$ cat config.mk
export PLATFORM = asap7
export DESIGN_NAME = mac_seq_ctrl
export DESIGN_NICKNAME = d
export VERILOG_FILES = /design/src/rtl/mac_pkg.sv /design/src/rtl/mac_seq_ctrl.sv
export SDC_FILE = /design/constraint.sdc
export NUM_CORES = 1
export LEC_CHECK = 0
export ABC_AREA = 1
export BUFFER_PORTS_ARGS = -buffer_cell BUFx4_ASAP7_75t_R
export CAP_MARGIN = 0
export CORE_MARGIN = 3
export CORE_UTILIZATION = 41
export CORNER = BC
export CTS_BUF_LIST = BUFx4_ASAP7_75t_R BUFx8_ASAP7_75t_R
export DETAILED_ROUTE_END_ITERATION = 16
export GPL_TIMING_DRIVEN = 0
export PLACE_DENSITY = 0.76
export SLEW_MARGIN = 10
export SYNTH_ARGS = -nofsm -noshare
export SYNTH_HDL_FRONTEND = slang
export SYNTH_SLANG_ARGS = --single-unit
export TNS_END_PERCENT = 1
$ cat constraint.sdc
# times in ps, capacitances in fF
create_clock -name clk -period 280 [get_ports clk]
set_input_delay 14 -clock clk [delete_from_list [all_inputs] [get_ports clk]]
set_output_delay 14 -clock clk [all_outputs]
set_load 10 [all_outputs]
$ cat src/rtl/mac_pkg.sv
// Shared definitions for the MAC sequencing controller: op codes, state encoding
// and default operand/accumulator widths.
package mac_pkg;

   localparam int DEF_DATA_W = 8;
   localparam int DEF_ACC_W  = 2*DEF_DATA_W + 1;

   localparam logic OP_SOP = 1'b0;
   localparam logic OP_TRI = 1'b1;

   localparam logic [2:0] ENC_IDLE    = 3'd0;
   localparam logic [2:0] ENC_ISSUE1  = 3'd1;
   localparam logic [2:0] ENC_ISSUE2  = 3'd2;
   localparam logic [2:0] ENC_CAPTURE = 3'd3;
   localparam logic [2:0] ENC_DONE    = 3'd4;

   typedef enum logic [2:0] {
      ST_IDLE    = ENC_IDLE,
      ST_ISSUE1  = ENC_ISSUE1,
      ST_ISSUE2  = ENC_ISSUE2,
      ST_CAPTURE = ENC_CAPTURE,
      ST_DONE    = ENC_DONE
   } state_t;

endpackage

$ cat src/rtl/mac_seq_ctrl.sv
// Initiator for an external MAC unit: takes one job per handshake, drives the MAC
// over two issue cycles, captures its registered output and holds it for the consumer.
module mac_seq_ctrl
   import mac_pkg::*;
#(
   parameter int DATA_W = DEF_DATA_W,
   parameter int ACC_W  = DEF_ACC_W
) (
   input  logic              clk,
   input  logic              reset,
   input  logic              job_valid,
   output logic              job_ready,
   input  logic              job_op,
   input  logic [DATA_W-1:0] job_a,
   input  logic [DATA_W-1:0] job_x,
   input  logic [DATA_W-1:0] job_b,
   input  logic [DATA_W-1:0] job_c,
   output logic [DATA_W-1:0] mac_in_1,
   output logic [DATA_W-1:0] mac_in_2,
   output logic [DATA_W-1:0] mac_in_add,
   output logic              mac_mode,
   output logic              mac_mul_input_mux,
   output logic              mac_adder_input_mux,
   input  logic [ACC_W-1:0]  mac_output,
   output logic              res_valid,
   input  logic              res_ready,
   output logic [ACC_W-1:0]  res_data,
   output logic              res_op
);

   state_t            state, state_next;
   logic [DATA_W-1:0] op_a, op_x, op_b, op_c;
   logic              op_sel;

   assign job_ready = (state == ST_IDLE);
   assign res_valid = (state == ST_DONE);

   always_ff @(posedge clk or posedge reset) begin
      if (reset) begin
         state <= ST_IDLE;
      end else begin
         state <= state_next;
      end
   end

   // Operands are captured only on the accepting edge so later job_* activity is harmless.
   always_ff @(posedge clk or posedge reset) begin
      if (reset) begin
         op_a   <= '0;
         op_x   <= '0;
         op_b   <= '0;
         op_c   <= '0;
         op_sel <= OP_SOP;
      end else if (job_valid && job_ready) begin
         op_a   <= job_a;
         op_x   <= job_x;
         op_b   <= job_b;
         op_c   <= job_c;
         op_sel <= job_op;
      end
   end

   always_ff @(posedge clk or posedge reset) begin
      if (reset) begin
         res_data <= '0;
         res_op   <= OP_SOP;
      end else if (state == ST_CAPTURE) begin
         res_data <= mac_output;
         res_op   <= op_sel;
      end
   end

   // TRI feeds the accumulator back into the multiplier; SOP feeds it into the adder.
   always_comb begin
      state_next          = state;
      mac_in_1            = '0;
      mac_in_2            = '0;
      mac_in_add          = '0;
      mac_mode            = 1'b0;
      mac_mul_input_mux   = 1'b0;
      mac_adder_input_mux = 1'b0;
      unique case (state)
         ST_IDLE: begin
            if (job_valid) state_next = ST_ISSUE1;
         end
         ST_ISSUE1: begin
            mac_in_1   = op_a;
            mac_in_2   = op_x;
            mac_mode   = op_sel;
            if (op_sel == OP_TRI) mac_in_add = op_b;
            state_next = ST_ISSUE2;
         end
         ST_ISSUE2: begin
            mac_mode = op_sel;
            if (op_sel == OP_TRI) begin
               mac_in_2          = op_x;
               mac_in_add        = op_c;
               mac_mul_input_mux = 1'b1;
            end else begin
               mac_in_1            = op_b;
               mac_in_2            = op_c;
               mac_adder_input_mux = 1'b1;
            end
            state_next = ST_CAPTURE;
         end
         ST_CAPTURE: begin
            state_next = ST_DONE;
         end
         ST_DONE: begin
            if (res_ready) state_next = ST_IDLE;
         end
         default: begin
            state_next = ST_IDLE;
         end
      endcase
   end

endmodule

$ cat asap7_excerpts/config.mk
# From asap7/config.mk (excerpt)
# A value set with ?= is a default, which the design's own settings replace.
export DONT_USE_CELLS          = *x1p*_ASAP7* *xp*_ASAP7*
export DONT_USE_CELLS          += SDF* ICG*
export IO_PLACER_H             ?= M4
export IO_PLACER_V             ?= M5
export PLACE_DENSITY ?= 0.60
export MIN_ROUTING_LAYER       ?= M2
export MIN_CLK_ROUTING_LAYER   ?= M4
export MAX_ROUTING_LAYER       ?= M7
$ cat asap7_excerpts/tech.lef
# From asap7/lef/asap7_tech_1x_201209.lef (excerpt)
LAYER M2
  TYPE ROUTING ;
  DIRECTION HORIZONTAL ;
  WIDTH 0.018 ;
  PITCH 0.045 0.036 ;
END M2
LAYER M3
  TYPE ROUTING ;
  DIRECTION VERTICAL ;
  PITCH 0.036 ;
  WIDTH 0.018 ;
END M3
LAYER M4
  TYPE ROUTING ;
  DIRECTION HORIZONTAL ;
  PITCH 0.048 ;
  WIDTH 0.024 ;
END M4
LAYER M5
  TYPE ROUTING ;
  DIRECTION VERTICAL ;
  PITCH 0.048 ;
  WIDTH 0.024 ;
END M5
LAYER M6
  TYPE ROUTING ;
  DIRECTION HORIZONTAL ;
  PITCH 0.064 ;
  WIDTH 0.032 ;
END M6
LAYER M7
  TYPE ROUTING ;
  DIRECTION VERTICAL ;
  PITCH 0.064 ;
  WIDTH 0.032 ;
  TYPE ROUTING ;
  DIRECTION VERTICAL ;
END M7
# From asap7/lef/asap7sc7p5t_28_R_1x_220121a.lef (excerpt)
SITE asap7sc7p5t
  CLASS CORE ;
  SIZE 0.054 BY 0.270 ;
END asap7sc7p5t
$ cat asap7_excerpts/setRC.tcl
# From asap7/setRC.tcl (excerpt)
# Resistance in kohm and capacitance in fF, per um of wire. Final timing uses extracted values instead.
set_layer_rc -layer M2 -resistance 4.62311E-02 -capacitance 1.84542E-01
set_layer_rc -layer M3 -resistance 3.63251E-02 -capacitance 1.53955E-01
set_layer_rc -layer M4 -resistance 2.03083E-02 -capacitance 1.89434E-01
set_layer_rc -layer M5 -resistance 1.93005E-02 -capacitance 1.71593E-01
set_layer_rc -layer M6 -resistance 1.18619E-02 -capacitance 1.76146E-01
set_layer_rc -layer M7 -resistance 1.25311E-02 -capacitance 1.47030E-01
set_wire_rc -signal -resistance 3.23151E-02 -capacitance 1.73323E-01
set_wire_rc -clock -resistance 5.13971E-02 -capacitance 1.44549E-01
$ cat asap7_excerpts/cells.lib
/* An excerpt, not the whole library; the values are those that the flow read. Cells: for some kinds
   of gate, the type with the most instances after synthesis of run 1. Some cells of the worst setup
   path after synthesis of run 1 are included. Some of that path's arcs have their delay table, with
   only the index points near the path's slews and loads. Of an arc's conditions, only those that
   set its delay on the path are kept. All files have the units and conditions of the first. Other
   cells, attributes and tables are omitted. */
/* asap7/lib/NLDM/asap7sc7p5t_INVBUF_RVT_FF_nldm_220122.lib.gz */
library (asap7sc7p5t_INVBUF_RVT_FF_nldm_211120) {
  delay_model : table_lookup;
  capacitive_load_unit (1,ff);
  leakage_power_unit : "1pW";
  time_unit : "1ps";
  voltage_unit : "1V";
  nom_temperature : 0;
  nom_voltage : 0.77;
  operating_conditions (PVT_0P77V_0C) {
    process : 1;
    temperature : 0;
    voltage : 0.77;
  }
  lu_table_template (delay_template_7x7_x1) {
    variable_1 : input_net_transition;
    variable_2 : total_output_net_capacitance;
  }
  cell (BUFx6f_ASAP7_75t_R) {
    area : 0.1458;
    pin (Y) {
      direction : output;
      function : "A";
      max_capacitance : 184.32;
      timing () {
        related_pin : "A";
        timing_sense : positive_unate;
        timing_type : combinational;
        cell_rise (delay_template_7x7_x1) {
          index_1 ("20, 40, 80");
          index_2 ("11.52, 23.04, 46.08");
          values ( \
            "19.9247, 25.3504, 35.7968", \
            "23.5191, 28.9429, 39.4394", \
            "28.2278, 33.6601, 44.03" \
          );
        }
      }
    }
    pin (A) {
      direction : input;
      capacitance : 1.33316;
      rise_capacitance : 1.33316;
      fall_capacitance : 1.32962;
    }
  }
  cell (INVx1_ASAP7_75t_R) {
    area : 0.04374;
    leakage_power () {
      value : 32.6162;
    }
    pin (Y) {
      direction : output;
      function : "!A";
      max_capacitance : 46.08;
    }
    pin (A) {
      direction : input;
      capacitance : 0.683716;
      rise_capacitance : 0.683678;
      fall_capacitance : 0.683716;
    }
  }
}
/* asap7/lib/NLDM/asap7sc7p5t_OA_RVT_FF_nldm_211120.lib.gz */
library (asap7sc7p5t_OA_RVT_FF_nldm_211120) {
  lu_table_template (delay_template_7x7_x1) {
    variable_1 : input_net_transition;
    variable_2 : total_output_net_capacitance;
  }
  cell (OAI21x1_ASAP7_75t_R) {
    area : 0.11664;
    leakage_power () {
      value : 91.5746;
    }
    pin (Y) {
      direction : output;
      function : "(!A1 * !A2) + (!B)";
      max_capacitance : 46.08;
    }
    pin (A1) {
      direction : input;
      capacitance : 1.23921;
      rise_capacitance : 1.23921;
      fall_capacitance : 1.22492;
    }
    pin (A2) {
      direction : input;
      capacitance : 1.07892;
      rise_capacitance : 1.07761;
      fall_capacitance : 1.07892;
    }
    pin (B) {
      direction : input;
      capacitance : 1.37889;
      rise_capacitance : 1.37827;
      fall_capacitance : 1.37889;
    }
  }
  cell (OAI22x1_ASAP7_75t_R) {
    area : 0.1458;
    pin (Y) {
      direction : output;
      function : "(!A1 * !A2) + (!B1 * !B2)";
      max_capacitance : 46.08;
      timing () {
        related_pin : "A1";
        timing_sense : negative_unate;
        timing_type : combinational;
        when : "(!A2 * B1 * !B2)";
        cell_fall (delay_template_7x7_x1) {
          index_1 ("10, 20, 40");
          index_2 ("5.76, 11.52");
          values ( \
            "18.9546, 30.3749", \
            "22.0243, 33.4222", \
            "27.9176, 39.7376" \
          );
        }
      }
    }
    pin (A1) {
      direction : input;
      capacitance : 1.19764;
      rise_capacitance : 1.18129;
      fall_capacitance : 1.19764;
    }
    pin (A2) {
      direction : input;
      capacitance : 1.33519;
      rise_capacitance : 1.33519;
      fall_capacitance : 1.33423;
    }
    pin (B1) {
      direction : input;
      capacitance : 1.10439;
      rise_capacitance : 1.10301;
      fall_capacitance : 1.10439;
    }
    pin (B2) {
      direction : input;
      capacitance : 1.24926;
      rise_capacitance : 1.24926;
      fall_capacitance : 1.23281;
    }
  }
}
/* asap7/lib/NLDM/asap7sc7p5t_SIMPLE_RVT_FF_nldm_211120.lib.gz */
library (asap7sc7p5t_SIMPLE_RVT_FF_nldm_250407) {
  lu_table_template (delay_template_7x7) {
    variable_1 : input_net_transition;
    variable_2 : total_output_net_capacitance;
  }
  cell (NAND2x1_ASAP7_75t_R) {
    area : 0.08748;
    cell_leakage_power : 73.0228;
    leakage_power () {
      value : 73.0228;
    }
    pin (Y) {
      direction : output;
      function : "(!A) + (!B)";
      max_capacitance : 46.08;
    }
    pin (A) {
      direction : input;
      capacitance : 1.07898;
      rise_capacitance : 1.07898;
      fall_capacitance : 1.04531;
    }
    pin (B) {
      direction : input;
      capacitance : 1.08055;
      rise_capacitance : 1.07894;
      fall_capacitance : 1.08055;
    }
  }
  cell (NAND2x2_ASAP7_75t_R) {
    area : 0.1458;
    pin (Y) {
      direction : output;
      function : "(!A) + (!B)";
      max_capacitance : 92.16;
      timing () {
        related_pin : "B";
        timing_sense : negative_unate;
        timing_type : combinational;
        cell_rise (delay_template_7x7) {
          index_1 ("20, 40, 80");
          index_2 ("5.76, 11.52, 23.04");
          values ( \
            "17.418, 25.23, 40.6147", \
            "22.9483, 32.1045, 47.5638", \
            "30.8732, 42.9056, 61.3501" \
          );
        }
      }
    }
    pin (A) {
      direction : input;
      capacitance : 2.09909;
      rise_capacitance : 2.09909;
      fall_capacitance : 2.03619;
    }
    pin (B) {
      direction : input;
      capacitance : 2.22176;
      rise_capacitance : 2.21795;
      fall_capacitance : 2.22176;
    }
  }
  cell (NOR2x1_ASAP7_75t_R) {
    area : 0.08748;
    cell_leakage_power : 45.8729;
    leakage_power () {
      value : 45.8729;
    }
    pin (Y) {
      direction : output;
      function : "(!A * !B)";
      max_capacitance : 46.08;
    }
    pin (A) {
      direction : input;
      capacitance : 1.08944;
      rise_capacitance : 1.05275;
      fall_capacitance : 1.08944;
    }
    pin (B) {
      direction : input;
      capacitance : 1.10419;
      rise_capacitance : 1.10419;
      fall_capacitance : 1.10223;
    }
  }
  cell (NOR2x2_ASAP7_75t_R) {
    area : 0.1458;
    pin (Y) {
      direction : output;
      function : "(!A * !B)";
      max_capacitance : 92.16;
      timing () {
        related_pin : "B";
        timing_sense : negative_unate;
        timing_type : combinational;
        cell_fall (delay_template_7x7) {
          index_1 ("20, 40");
          index_2 ("1.44, 2.88, 5.76");
          values ( \
            "8.93499, 11.553, 15.7468", \
            "11.2469, 14.6501, 20.1329" \
          );
        }
      }
    }
    pin (A) {
      direction : input;
      capacitance : 2.10831;
      rise_capacitance : 2.03878;
      fall_capacitance : 2.10831;
    }
    pin (B) {
      direction : input;
      capacitance : 2.22658;
      rise_capacitance : 2.22658;
      fall_capacitance : 2.22236;
    }
  }
}
/* asap7/lib/NLDM/asap7sc7p5t_SEQ_RVT_FF_nldm_220123.lib */
library (asap7sc7p5t_SEQ_RVT_FF_nldm_220123) {
  lu_table_template (delay_template_7x7) {
    variable_1 : input_net_transition;
    variable_2 : total_output_net_capacitance;
  }
  cell (DFFASRHQNx1_ASAP7_75t_R) {
    area : 0.37908;
    leakage_power () {
      value : 190.671;
    }
    pin (QN) {
      direction : output;
      function : "IQN";
      max_capacitance : 46.08;
      timing () {
        related_pin : "CLK";
        timing_sense : non_unate;
        timing_type : rising_edge;
        cell_fall (delay_template_7x7) {
          index_1 ("5, 10");
          index_2 ("2.88, 5.76, 11.52");
          values ( \
            "46.7566, 56.3899, 71.9257", \
            "48.2945, 57.9249, 73.4601" \
          );
        }
      }
    }
    pin (CLK) {
      direction : input;
      capacitance : 0.503152;
      rise_capacitance : 0.503152;
      fall_capacitance : 0.502958;
    }
    pin (D) {
      direction : input;
      capacitance : 0.623429;
      rise_capacitance : 0.623429;
      fall_capacitance : 0.620511;
    }
    pin (RESETN) {
      direction : input;
      capacitance : 0.802909;
      rise_capacitance : 0.802909;
      fall_capacitance : 0.800303;
    }
    pin (SETN) {
      direction : input;
      capacitance : 1.16446;
      rise_capacitance : 1.16211;
      fall_capacitance : 1.16446;
    }
    ff (IQN,IQNN) {
      clear : "!SETN";
      clocked_on : "CLK";
      next_state : "!D";
      preset : "!RESETN";
    }
  }
}
; ---- Cells and area after synthesis of run 1, for the excerpt's cell types
[synth_cell_usage]
columns = cell_type, count, total_area_um2
row1 = INVx1, 103, 4.505
row2 = OAI21x1, 84, 9.798
row3 = DFFASRHQNx1, 54, 20.470
row4 = NAND2x1, 44, 3.849
row5 = NOR2x1, 25, 2.187
row6 = OAI22x1, 24, 3.499
row7 = BUFx6f, 6, 0.875
row8 = NAND2x2, 4, 0.583
row9 = NOR2x2, 3, 0.437
row10 = types not in the excerpt (10), 28, 2.552
row11 = total, 375, 48.756

; ---- Cell delays on the worst setup path before layout of run 1
; No wires, ideal clock.
[synth_launch]
kind = register to output
launch_clk_at_ps = 0.0
[synth_arcs]
columns = cell_type, pins, edge_in_out, input_transition_ps, fanout, load_cap_fF, cell_delay_ps
row1 = DFFASRHQNx1, CLK to QN, rise to fall, 0.0, 4, 6.71, 57.4
row2 = NAND2x2, B to Y, fall to rise, 44.8, 4, 7.19, 26.3
row3 = NOR2x2, B to Y, rise to fall, 32.1, 3, 2.43, 12.5
row4 = INVx2, A to Y, fall to rise, 14.0, 8, 9.75, 19.0
row5 = BUFx6f, A to Y, rise to rise, 31.0, 10, 11.81, 22.0
row6 = OAI22x1, A1 to Y, rise to fall, 15.8, 1, 10.00, 29.1
[synth_path_end]
arrival_ps = 166.3
required_ps = 266.0
slack_ps = 99.7

==> results, run 1 <==
- The flow ran to the end, and the final reports show no timing, DRC or antenna violations.
- The M4 track demand over resource is 3.15%.
- The worst-case clock skew is 3.11 ps.
- Entering global routing, the biggest net connects 32 pins.
- The tree built by TritonCTS fans out to 54 sinks.
- The overall via count from detail_route is 4,073.
- The horizontal extent of the die is 16.9 um.
- The M3 track demand over resource is 11.5%.
- The worst flop-to-flop path startpoint is state[0].
- The count of distinct cell types in the synthesized netlist is 19.
- The chip height is 16.9 um.
- Setup repair after global routing left no endpoint under its margin.
- The leading cell type in the layout, fill and taps excluded is BUFx2.
- Before CTS, the worst setup slack after placement is 79.5 ps.
- The total CTS buffers is 5.
- For this run, the number of Yosys warnings is 1.
- Compared with the post-synthesis result, the final layout area differs by 48.7%.
- The clock tree from TritonCTS is built.
- Dividing the final minimum period by the clock period gives 90.1%.
- STA classifies the critical path startpoint as a flop.
- The sequential cell area in the final layout is 20.5 um^2.
- The slew at the pin with the worst max-slew slack is 85.9 ps.
- The biggest fanout along the worst timing path is 10.
- The global-route layer with the greatest usage is M3.
- Synthesis handed over a netlist of 375 instances.
- The number of optimization iterations in the first detailed-route pass is 3.
- For this design the total switching power over the nets is 1300 uW.
- CTS placed an instance of BUFx4 at the clock tree root.
- The share of total power in sequential cells is 23.9%.
- In the routed layout, each cell is associated on average with a via count of 5.64.
- The min-delay analysis places its worst path in the category input pin to flop.
- The number of I/O port buffers is 100.
- Max-cap violations in this run came to 0.
- The accumulated negative setup slack is 0 ps.
- The placement row count is 39.
- The multi-input combinational cells in the finished layout cover a total of 21.4 um^2.
- Once the floorplan was initialized, standard cells occupied 42.7% of the core.
- The mean area per synthesized cell is 0.130 um^2.
- The worst path setup slack after routing is 27.7 ps.
- The minimum period implied by the final worst setup slack is 252 ps.
- After detailed routing, the M4 layer carries 170 um of wire.
- The later pin in the worst-skew pair is clocked with a latency of 45 ps.
- In the routed design, unresolved DRC markers number 0.
- Once detailed placement completed, the half-perimeter wirelength came to 1040 um.
- The classification of the worst setup path is flop to output pin.
- The net count reported at finish is 697.
- Dividing the detail-routed wire length by the instance count gives 1.81 um.
- For this run, the register share of the synthesized area comes to 42.0%.
- The number of global-route vias before repair is 4,123.
- The setup check on the worst reg-to-reg path leaves a slack of 105 ps.
- The start point of the critical path is state[0].
- In this run, the number of DRC markers left after iteration 0 of detailed routing was 42.
- Global routing consumed, on the M2 layer, 9.83% of the routing resources.
- For this design the static power due to leakage is 0.0349 uW.
- Data on the critical path arrives at its endpoint at 238 ps.
- The launch instance of the worst min-delay path is job_a[2].
- The antenna diode instance count is 0.
- The post-route netlist has 39.0% of its cells at a drive strength greater than 1.
- The flip-flop and latch count after synthesis is 54.
- The internal portion of the total power is 1100 uW.
- The M3 layer wire length in the routed design is 627 um.
- The power density of the placed cells is 33,100 nW/um^2.
- The global-route wire length before repair is 2040 um.
- For the worst setup path, the data required time is 266 ps.
- The clock network accounts for 6.6% of the total power.
- Based on the critical path, the design can be clocked at up to 3.96 GHz.
- The floorplan core area is 114 um^2.
- The wire length on M2 is 401 um.
- Net switching is 54.3% of the power.
- The detail route stage leaves a number of antenna-violating nets equal to 0.
- The type of destination of the critical path is an output pin.
- The number of fill cells is 613.
- Leaving out fill and tap cells, the most frequent cells in the layout are BUFx2, BUFx4, INVx1, OAI21x1.
- The buffers inserted during post-CTS setup optimization is 0.
- The global placer's final weighted congestion is 0.538.
- The synthesized netlist occupies a cell area of 48.8 um^2.
- The hold violation total from the final report is 0.
- The final layout contains routed wiring with a total length of 1310 um.
- The worst IR drop on VDD is 12.3 mV.
- Combinational cells account for 69.5% of the total power.
- Global routing finished with a remaining overflow of 0.
- The number of levels in the clock H-tree is 2.
- The clock-pin slew on the worst setup and hold paths is 24 ps.
- Measured against its own limit, the worst slew margin works out to 73.1%.
- The area of the die is 286 um^2.
- Global routing used 5.62% of the available tracks.
- Pin placement for this block handled 101 I/O pins.
- The clock passes through at most 2 buffers.
- The number of setup violations in the final report is 0.
- The final-report max-slew violation count is 0.
## cell usage after synthesis (all sizes together)
cell type,instances,area (um^2)
AND2,2,0.175
NAND2,48,4.43
AOI21,1,0.117
OAI21,84,9.80
BUF,22,2.19
DFFASRHQN,54,20.5
AO21,1,0.0875
OAI22,24,3.50
INV,106,4.68
NAND3,1,0.160
NOR2,28,2.62
NOR3,3,0.481
TIEHI,1,0.0437
## metal layers
layer,up-vias,part of all wire [%]
M1,1615,-
M2,2169,31
M3,213,48
M4,76,13
M5,0,8.5
M6,0,0
M7,-,0
## logic make-up (layout without fill, tap and decap cells)
| group | count (synthesis) | after routing | synth area share, % |
|---|---|---|---|
| AO/OA/AOI/OAI | 110 | 110 | 27.7 |
| buffers and inverters | 128 | 344 | 14.1 |
| flip-flops | 54 | 54 | 42.0 |
| AND/OR/NAND/NOR | 82 | 82 | 16.1 |
| other | 1 | 54 | 0.0897 |
## layout make-up
| class | instances | area share [%] |
|---|---|---|
| multi-input combinational | 192 | 29.5 |
| sequential | 54 | 28.2 |
| timing repair buffer | 208 | 25.3 |
| inverter | 106 | 6.47 |
| tie | 54 | 3.26 |
| tap | 78 | 3.14 |
| buffer | 22 | 3.02 |
| clock buffer | 6 | 0.945 |
| clock inverter | 2 | 0.201 |
## final timing paths
| path | end | depth (start not counted) |
|---|---|---|
| max | mac_in_add[5] | 6 |
| max in group asynchronous | op_x[5] | 5 |
| max reg2reg | op_b[7] | 4 |
| min in group asynchronous | res_data[10] | 4 |
| min reg2reg | op_b[6] | 3 |
| min | op_a[2] | 5 |
## worst max-delay path, stage by stage (launching register included)
cell and delay (ps):
DFFASRHQNx1 64, NAND2x2 27, NOR2x2 13, INVx2 21, BUFx6f 23, OAI22x1 13, BUFx4 28
## power groups by stage
stage	combinational (uW)	clock [uW]	sequential (uW)
2_1_floorplan	1300	0	576
3_3_place_gp	1620	0	584
3_5_place_dp	1640	0	584
4_1_cts	1680	162	575
5_1_grt	1740	166	582
6_report	1670	157	573
## what timing repair did
item                                   4_1_cts  5_1_grt
hold buffers                               106        1
endpoints found under the hold margin       75        1
gates resized for setup                      0        0
## per-stage QoR
step | util [%] | std cells | area (um^2) | hold WS [ps] | total power, uW
6_report | 63.5 | 722 | 72.5 | 5.64 | 2400
5_1_grt | 63.5 | 722 | 72.5 | 5.00 | 2490
4_1_cts | 63.4 | 721 | 72.4 | 0.115 | 2420
3_5_place_dp | 55.9 | 607 | 63.9 | 32.7 | 2220
3_3_place_gp | 55.6 | 606 | 63.6 | 32.5 | 2200
2_1_floorplan | - | 428 | 51.1 | 14.6 | 1870
## registers in the layout, summed over array words and instances (netlist names)
| name | flops |
|---|---|
| op_sel | 1 |
| res_data | 17 |
| op_a | 8 |
| op_x | 8 |
| op_c | 8 |
| res_op | 1 |
| op_b | 8 |
| state | 3 |
(Power assumes the default switching activity.)
==> inputs of run 2 (changes only) <==
--- a/config.mk
+++ b/config.mk
@@ -9,12 +9,12 @@
 export BUFFER_PORTS_ARGS = -buffer_cell BUFx4_ASAP7_75t_R
 export CAP_MARGIN = 0
 export CORE_MARGIN = 3
-export CORE_UTILIZATION = 41
+export CORE_UTILIZATION = 25
 export CORNER = BC
 export CTS_BUF_LIST = BUFx4_ASAP7_75t_R BUFx8_ASAP7_75t_R
 export DETAILED_ROUTE_END_ITERATION = 16
 export GPL_TIMING_DRIVEN = 0
-export PLACE_DENSITY = 0.76
+export PLACE_DENSITY = 0.55
 export SLEW_MARGIN = 10
 export SYNTH_ARGS = -nofsm -noshare
 export SYNTH_HDL_FRONTEND = slang
==> constraint.sdc (replaced) <==
# times in ps, capacitances in fF
create_clock -name clk -period 320 [get_ports clk]
set_input_delay 16 -clock clk [delete_from_list [all_inputs] [get_ports clk]]
set_output_delay 16 -clock clk [all_outputs]
set_load 10 [all_outputs]
==> run 2 against run 1 <==
Cell count increased by 2.9%. Largest cell class unchanged. Non-clock buffer count decreased by 1. Clock-buffer cell count decreased by 1.
==> results, run 2 (synthesis results as in run 1) <==
- The net count reported at finish is 696 (was 697).
- The number of global-route vias before repair came to 3,973 (was 4,123).
- The area growth from synthesis to final layout came to 49.6% (was 48.7%).
- The type of origin of the critical path was a flop (unchanged).
- The register-to-register setup slack is 143 ps (was 105 ps).
- The routed design could run at a clock period as short as 255 ps.
- The power density of the placed cells is 28,700 nW/um^2 (was 33,100 nW/um^2).
- The post-detailed-placement half-perimeter wirelength was 1120 um (was 1040 um).
- The delay of the slowest critical-path stage is 64 ps (about the same).
- The starting density of the core came to 25.9% (was 42.7%).
- The type of destination of the critical path is an output pin (unchanged).
- The maximum number of pins on one net before global-route repair was 35 (was 32).
- The maximum buffer depth of the clock tree is 2 (unchanged).
- The post-route DRC violation count was 0 (unchanged).
- The combinational share of power is 69.9% (was 69.5%).
- The root buffer cell is BUFx4 (unchanged).
- The utilization after layout is 38.8% (was 63.5%).
- The area of the die was 399 um^2 (was 286 um^2).
- The fraction of power consumed by the clock network is 6.1% (was 6.6%).
- The post-detailed-route count of antenna-violating nets is 0 (unchanged).
- Result of the run: finished clean (unchanged).
- The final-report max-slew violation count is 0 (unchanged).
- Commonest cells after routing, fill and taps aside: BUFx2, BUFx4, INVx1, OAI21x1 (unchanged).
- The number of I/O port buffers is 100 (unchanged).
- The biggest fanout along the worst timing path is 10 (unchanged).
- The post-detailed-routing wire length came to 1410 um (was 1310 um).
- The total I/O pin count is 101 (unchanged).
- Critical-path cell list: NAND2x2, NOR2x2, INVx2, BUFx6f, OAI22x1, BUFx4 (unchanged).
- The global-route wire length before repair came to 2140 um (was 2040 um).
- The category of cells accounting for the largest share of critical-path delay is buffers and inverters (unchanged).
- The clock-pin slew on the worst setup and hold paths is 22 ps (was 24 ps).
- The share of the clock period used by the worst path after layout is 79.6%.
- The worst IR drop on VDD is 4.42 mV (was 12.3 mV).
- The post-cts repair resize count was 0 (unchanged).
- The placed cell count came to 629 (was 607).
- The number of buffers added to fix hold violations after cts was 106 (unchanged).
- The number of levels in the clock H-tree was 2 (unchanged).
- The share of total power in sequential cells is 24.1% (was 23.9%).
- The fraction of power spent switching nets is 54.7% (was 54.3%).
- The floorplan core area is 188 um^2 (was 114 um^2).
- The number of setup violations in the final report is 0 (unchanged).
- The clock latency on the worst-skew pair is 45 ps (about the same).
- The number of optimization iterations in the first detailed-route pass came to 4 (was 3).
- The worst-case clock skew came to 2.62 ps (was 3.11 ps).
- The total CTS buffers is 5 (unchanged).
- The required time at the endpoint of the critical path was 304 ps (was 266 ps).
- The accumulated negative setup slack was 0 ps (unchanged).
- The chip height is 20.0 um (was 16.9 um).
- Based on the critical path, the design can be clocked at up to 3.93 GHz.
- The horizontal extent of the die is 20.0 um (was 16.9 um).
- Setup repair after global routing missed its margin: no (unchanged).
- The leakage power figure is 0.0347 uW (was 0.0349 uW).
- The path category of the worst min-delay check is input pin to flop (unchanged).
- The cell internal power dissipation is 946 uW (was 1100 uW).
- The layout cell share with drive strength beyond 1 is 38.9% (was 39.0%).
- The flip-flop count of the largest register, all copies and words added is 17 (unchanged).
- The smallest hold slack is 2.71 ps (was 5.64 ps).
- The slew at the pin with the worst max-slew slack is 79.0 ps (was 85.9 ps).
- The first-iteration detailed-routing DRC count came to 54 (was 42).
- The count of buffering cells on the critical path with inverters included is 3 (unchanged).
- The worst relative slew slack came to 75.3% (was 73.1%).
- The number of vias per cell after detailed routing was 5.37 (was 5.64).
- The final non-filler cell total is 743 (was 722).
- The number of fill cells is 989 (was 613).
- The overall via count from detail_route is 3,987 (was 4,073).
- The leading cell type in the layout, fill and taps excluded is BUFx2 (unchanged).
- The worst path arrival time is 239 ps (was 238 ps).
- The routed length per instance came to 1.89 um (was 1.81 um).
- The largest register by flop count is res_data (unchanged).
- The net switching component of the power is 1140 uW (was 1300 uW).
- The antenna diode instance count is 0 (unchanged).
- The placement row count is 50 (was 39).
- The hold violation total from the final report came to 0 (unchanged).
- The global-route usage over all layers is 4.27% (was 5.62%).
- The clock tree from TritonCTS is built (unchanged).
- The overflow left after global routing came to 0 (unchanged).
- The max-capacitance violation count was 0 (unchanged).
- The buffers inserted during post-CTS setup optimization is 0 (unchanged).
- The clock sink count is 54 (unchanged).
- The global placer's final weighted congestion is 0.537 (was 0.538).
- The cell type of the slowest stage on the worst timing path is DFFASRHQNx1 (unchanged).
- The classification of the worst setup path is flop to output pin (unchanged).
[run 2: metal layers]
layer | share of wire [%] | up-vias | wire (um) | GRT usage, %
M7 | 0 | - | 0 | 0
M6 | 0 | 0 | 0 | 0
M5 | 8.0 | 2 | 113 | 2.11
M4 | 10 | 67 | 144 | 2.53
M3 | 45 | 176 | 638 | 8.20
M2 | 36 | 2129 | 511 | 8.12
M1 | - | 1613 | - | -
[run 2: layout make-up]
type | instances | area [um^2] | area share, %
tap | 100 | 2.92 | 4.00
multi-input combinational | 192 | 21.4 | 29.3
clock inverter | 3 | 0.190 | 0.260
timing repair buffer | 207 | 18.3 | 25.0
sequential | 54 | 20.5 | 28.1
buffer | 22 | 2.19 | 3.00
inverter | 106 | 4.69 | 6.43
tie | 54 | 2.36 | 3.24
clock buffer | 5 | 0.510 | 0.699
[run 2: through the flow]
stage / cell area (um^2) / setup WS, ps / power, uW
after floorplan: 51.1 / 138 / 1640
after global routing: 73.0 / 55.6 / 2180
after detailed placement: 64.5 / 117 / 1950
after CTS: 73.0 / 62.7 / 2120
after global placement: 64.2 / 118 / 1940
final: 73.0 / 65.3 / 2090
[run 2: worst paths after layout]
kind                       startpoint       endpoint  cells after the start
min in group asynchronous       reset   res_data[15]                      4
setup / recovery             state[0]  mac_in_add[2]                      6
hold / removal              job_valid        op_c[6]                      3
hold reg to reg               op_b[7]        op_b[7]                      3
setup reg to reg             state[0]        op_x[7]                      4
max in group asynchronous       reset        op_x[7]                      5
[run 2: tightest hold or removal path: stages]
cell and delay (ps):
BUFx4 18, NAND2x2 17, OAI21x1 9
[run 2: power groups by stage]
stage                     sequential [uW]  clock (uW)  combinational, uW
after global routing                  511         138               1530
after global placement                513           0               1430
after detailed placement              513           0               1440
after CTS                             505         134               1480
final                                 503         127               1460
after floorplan                       504           0               1140
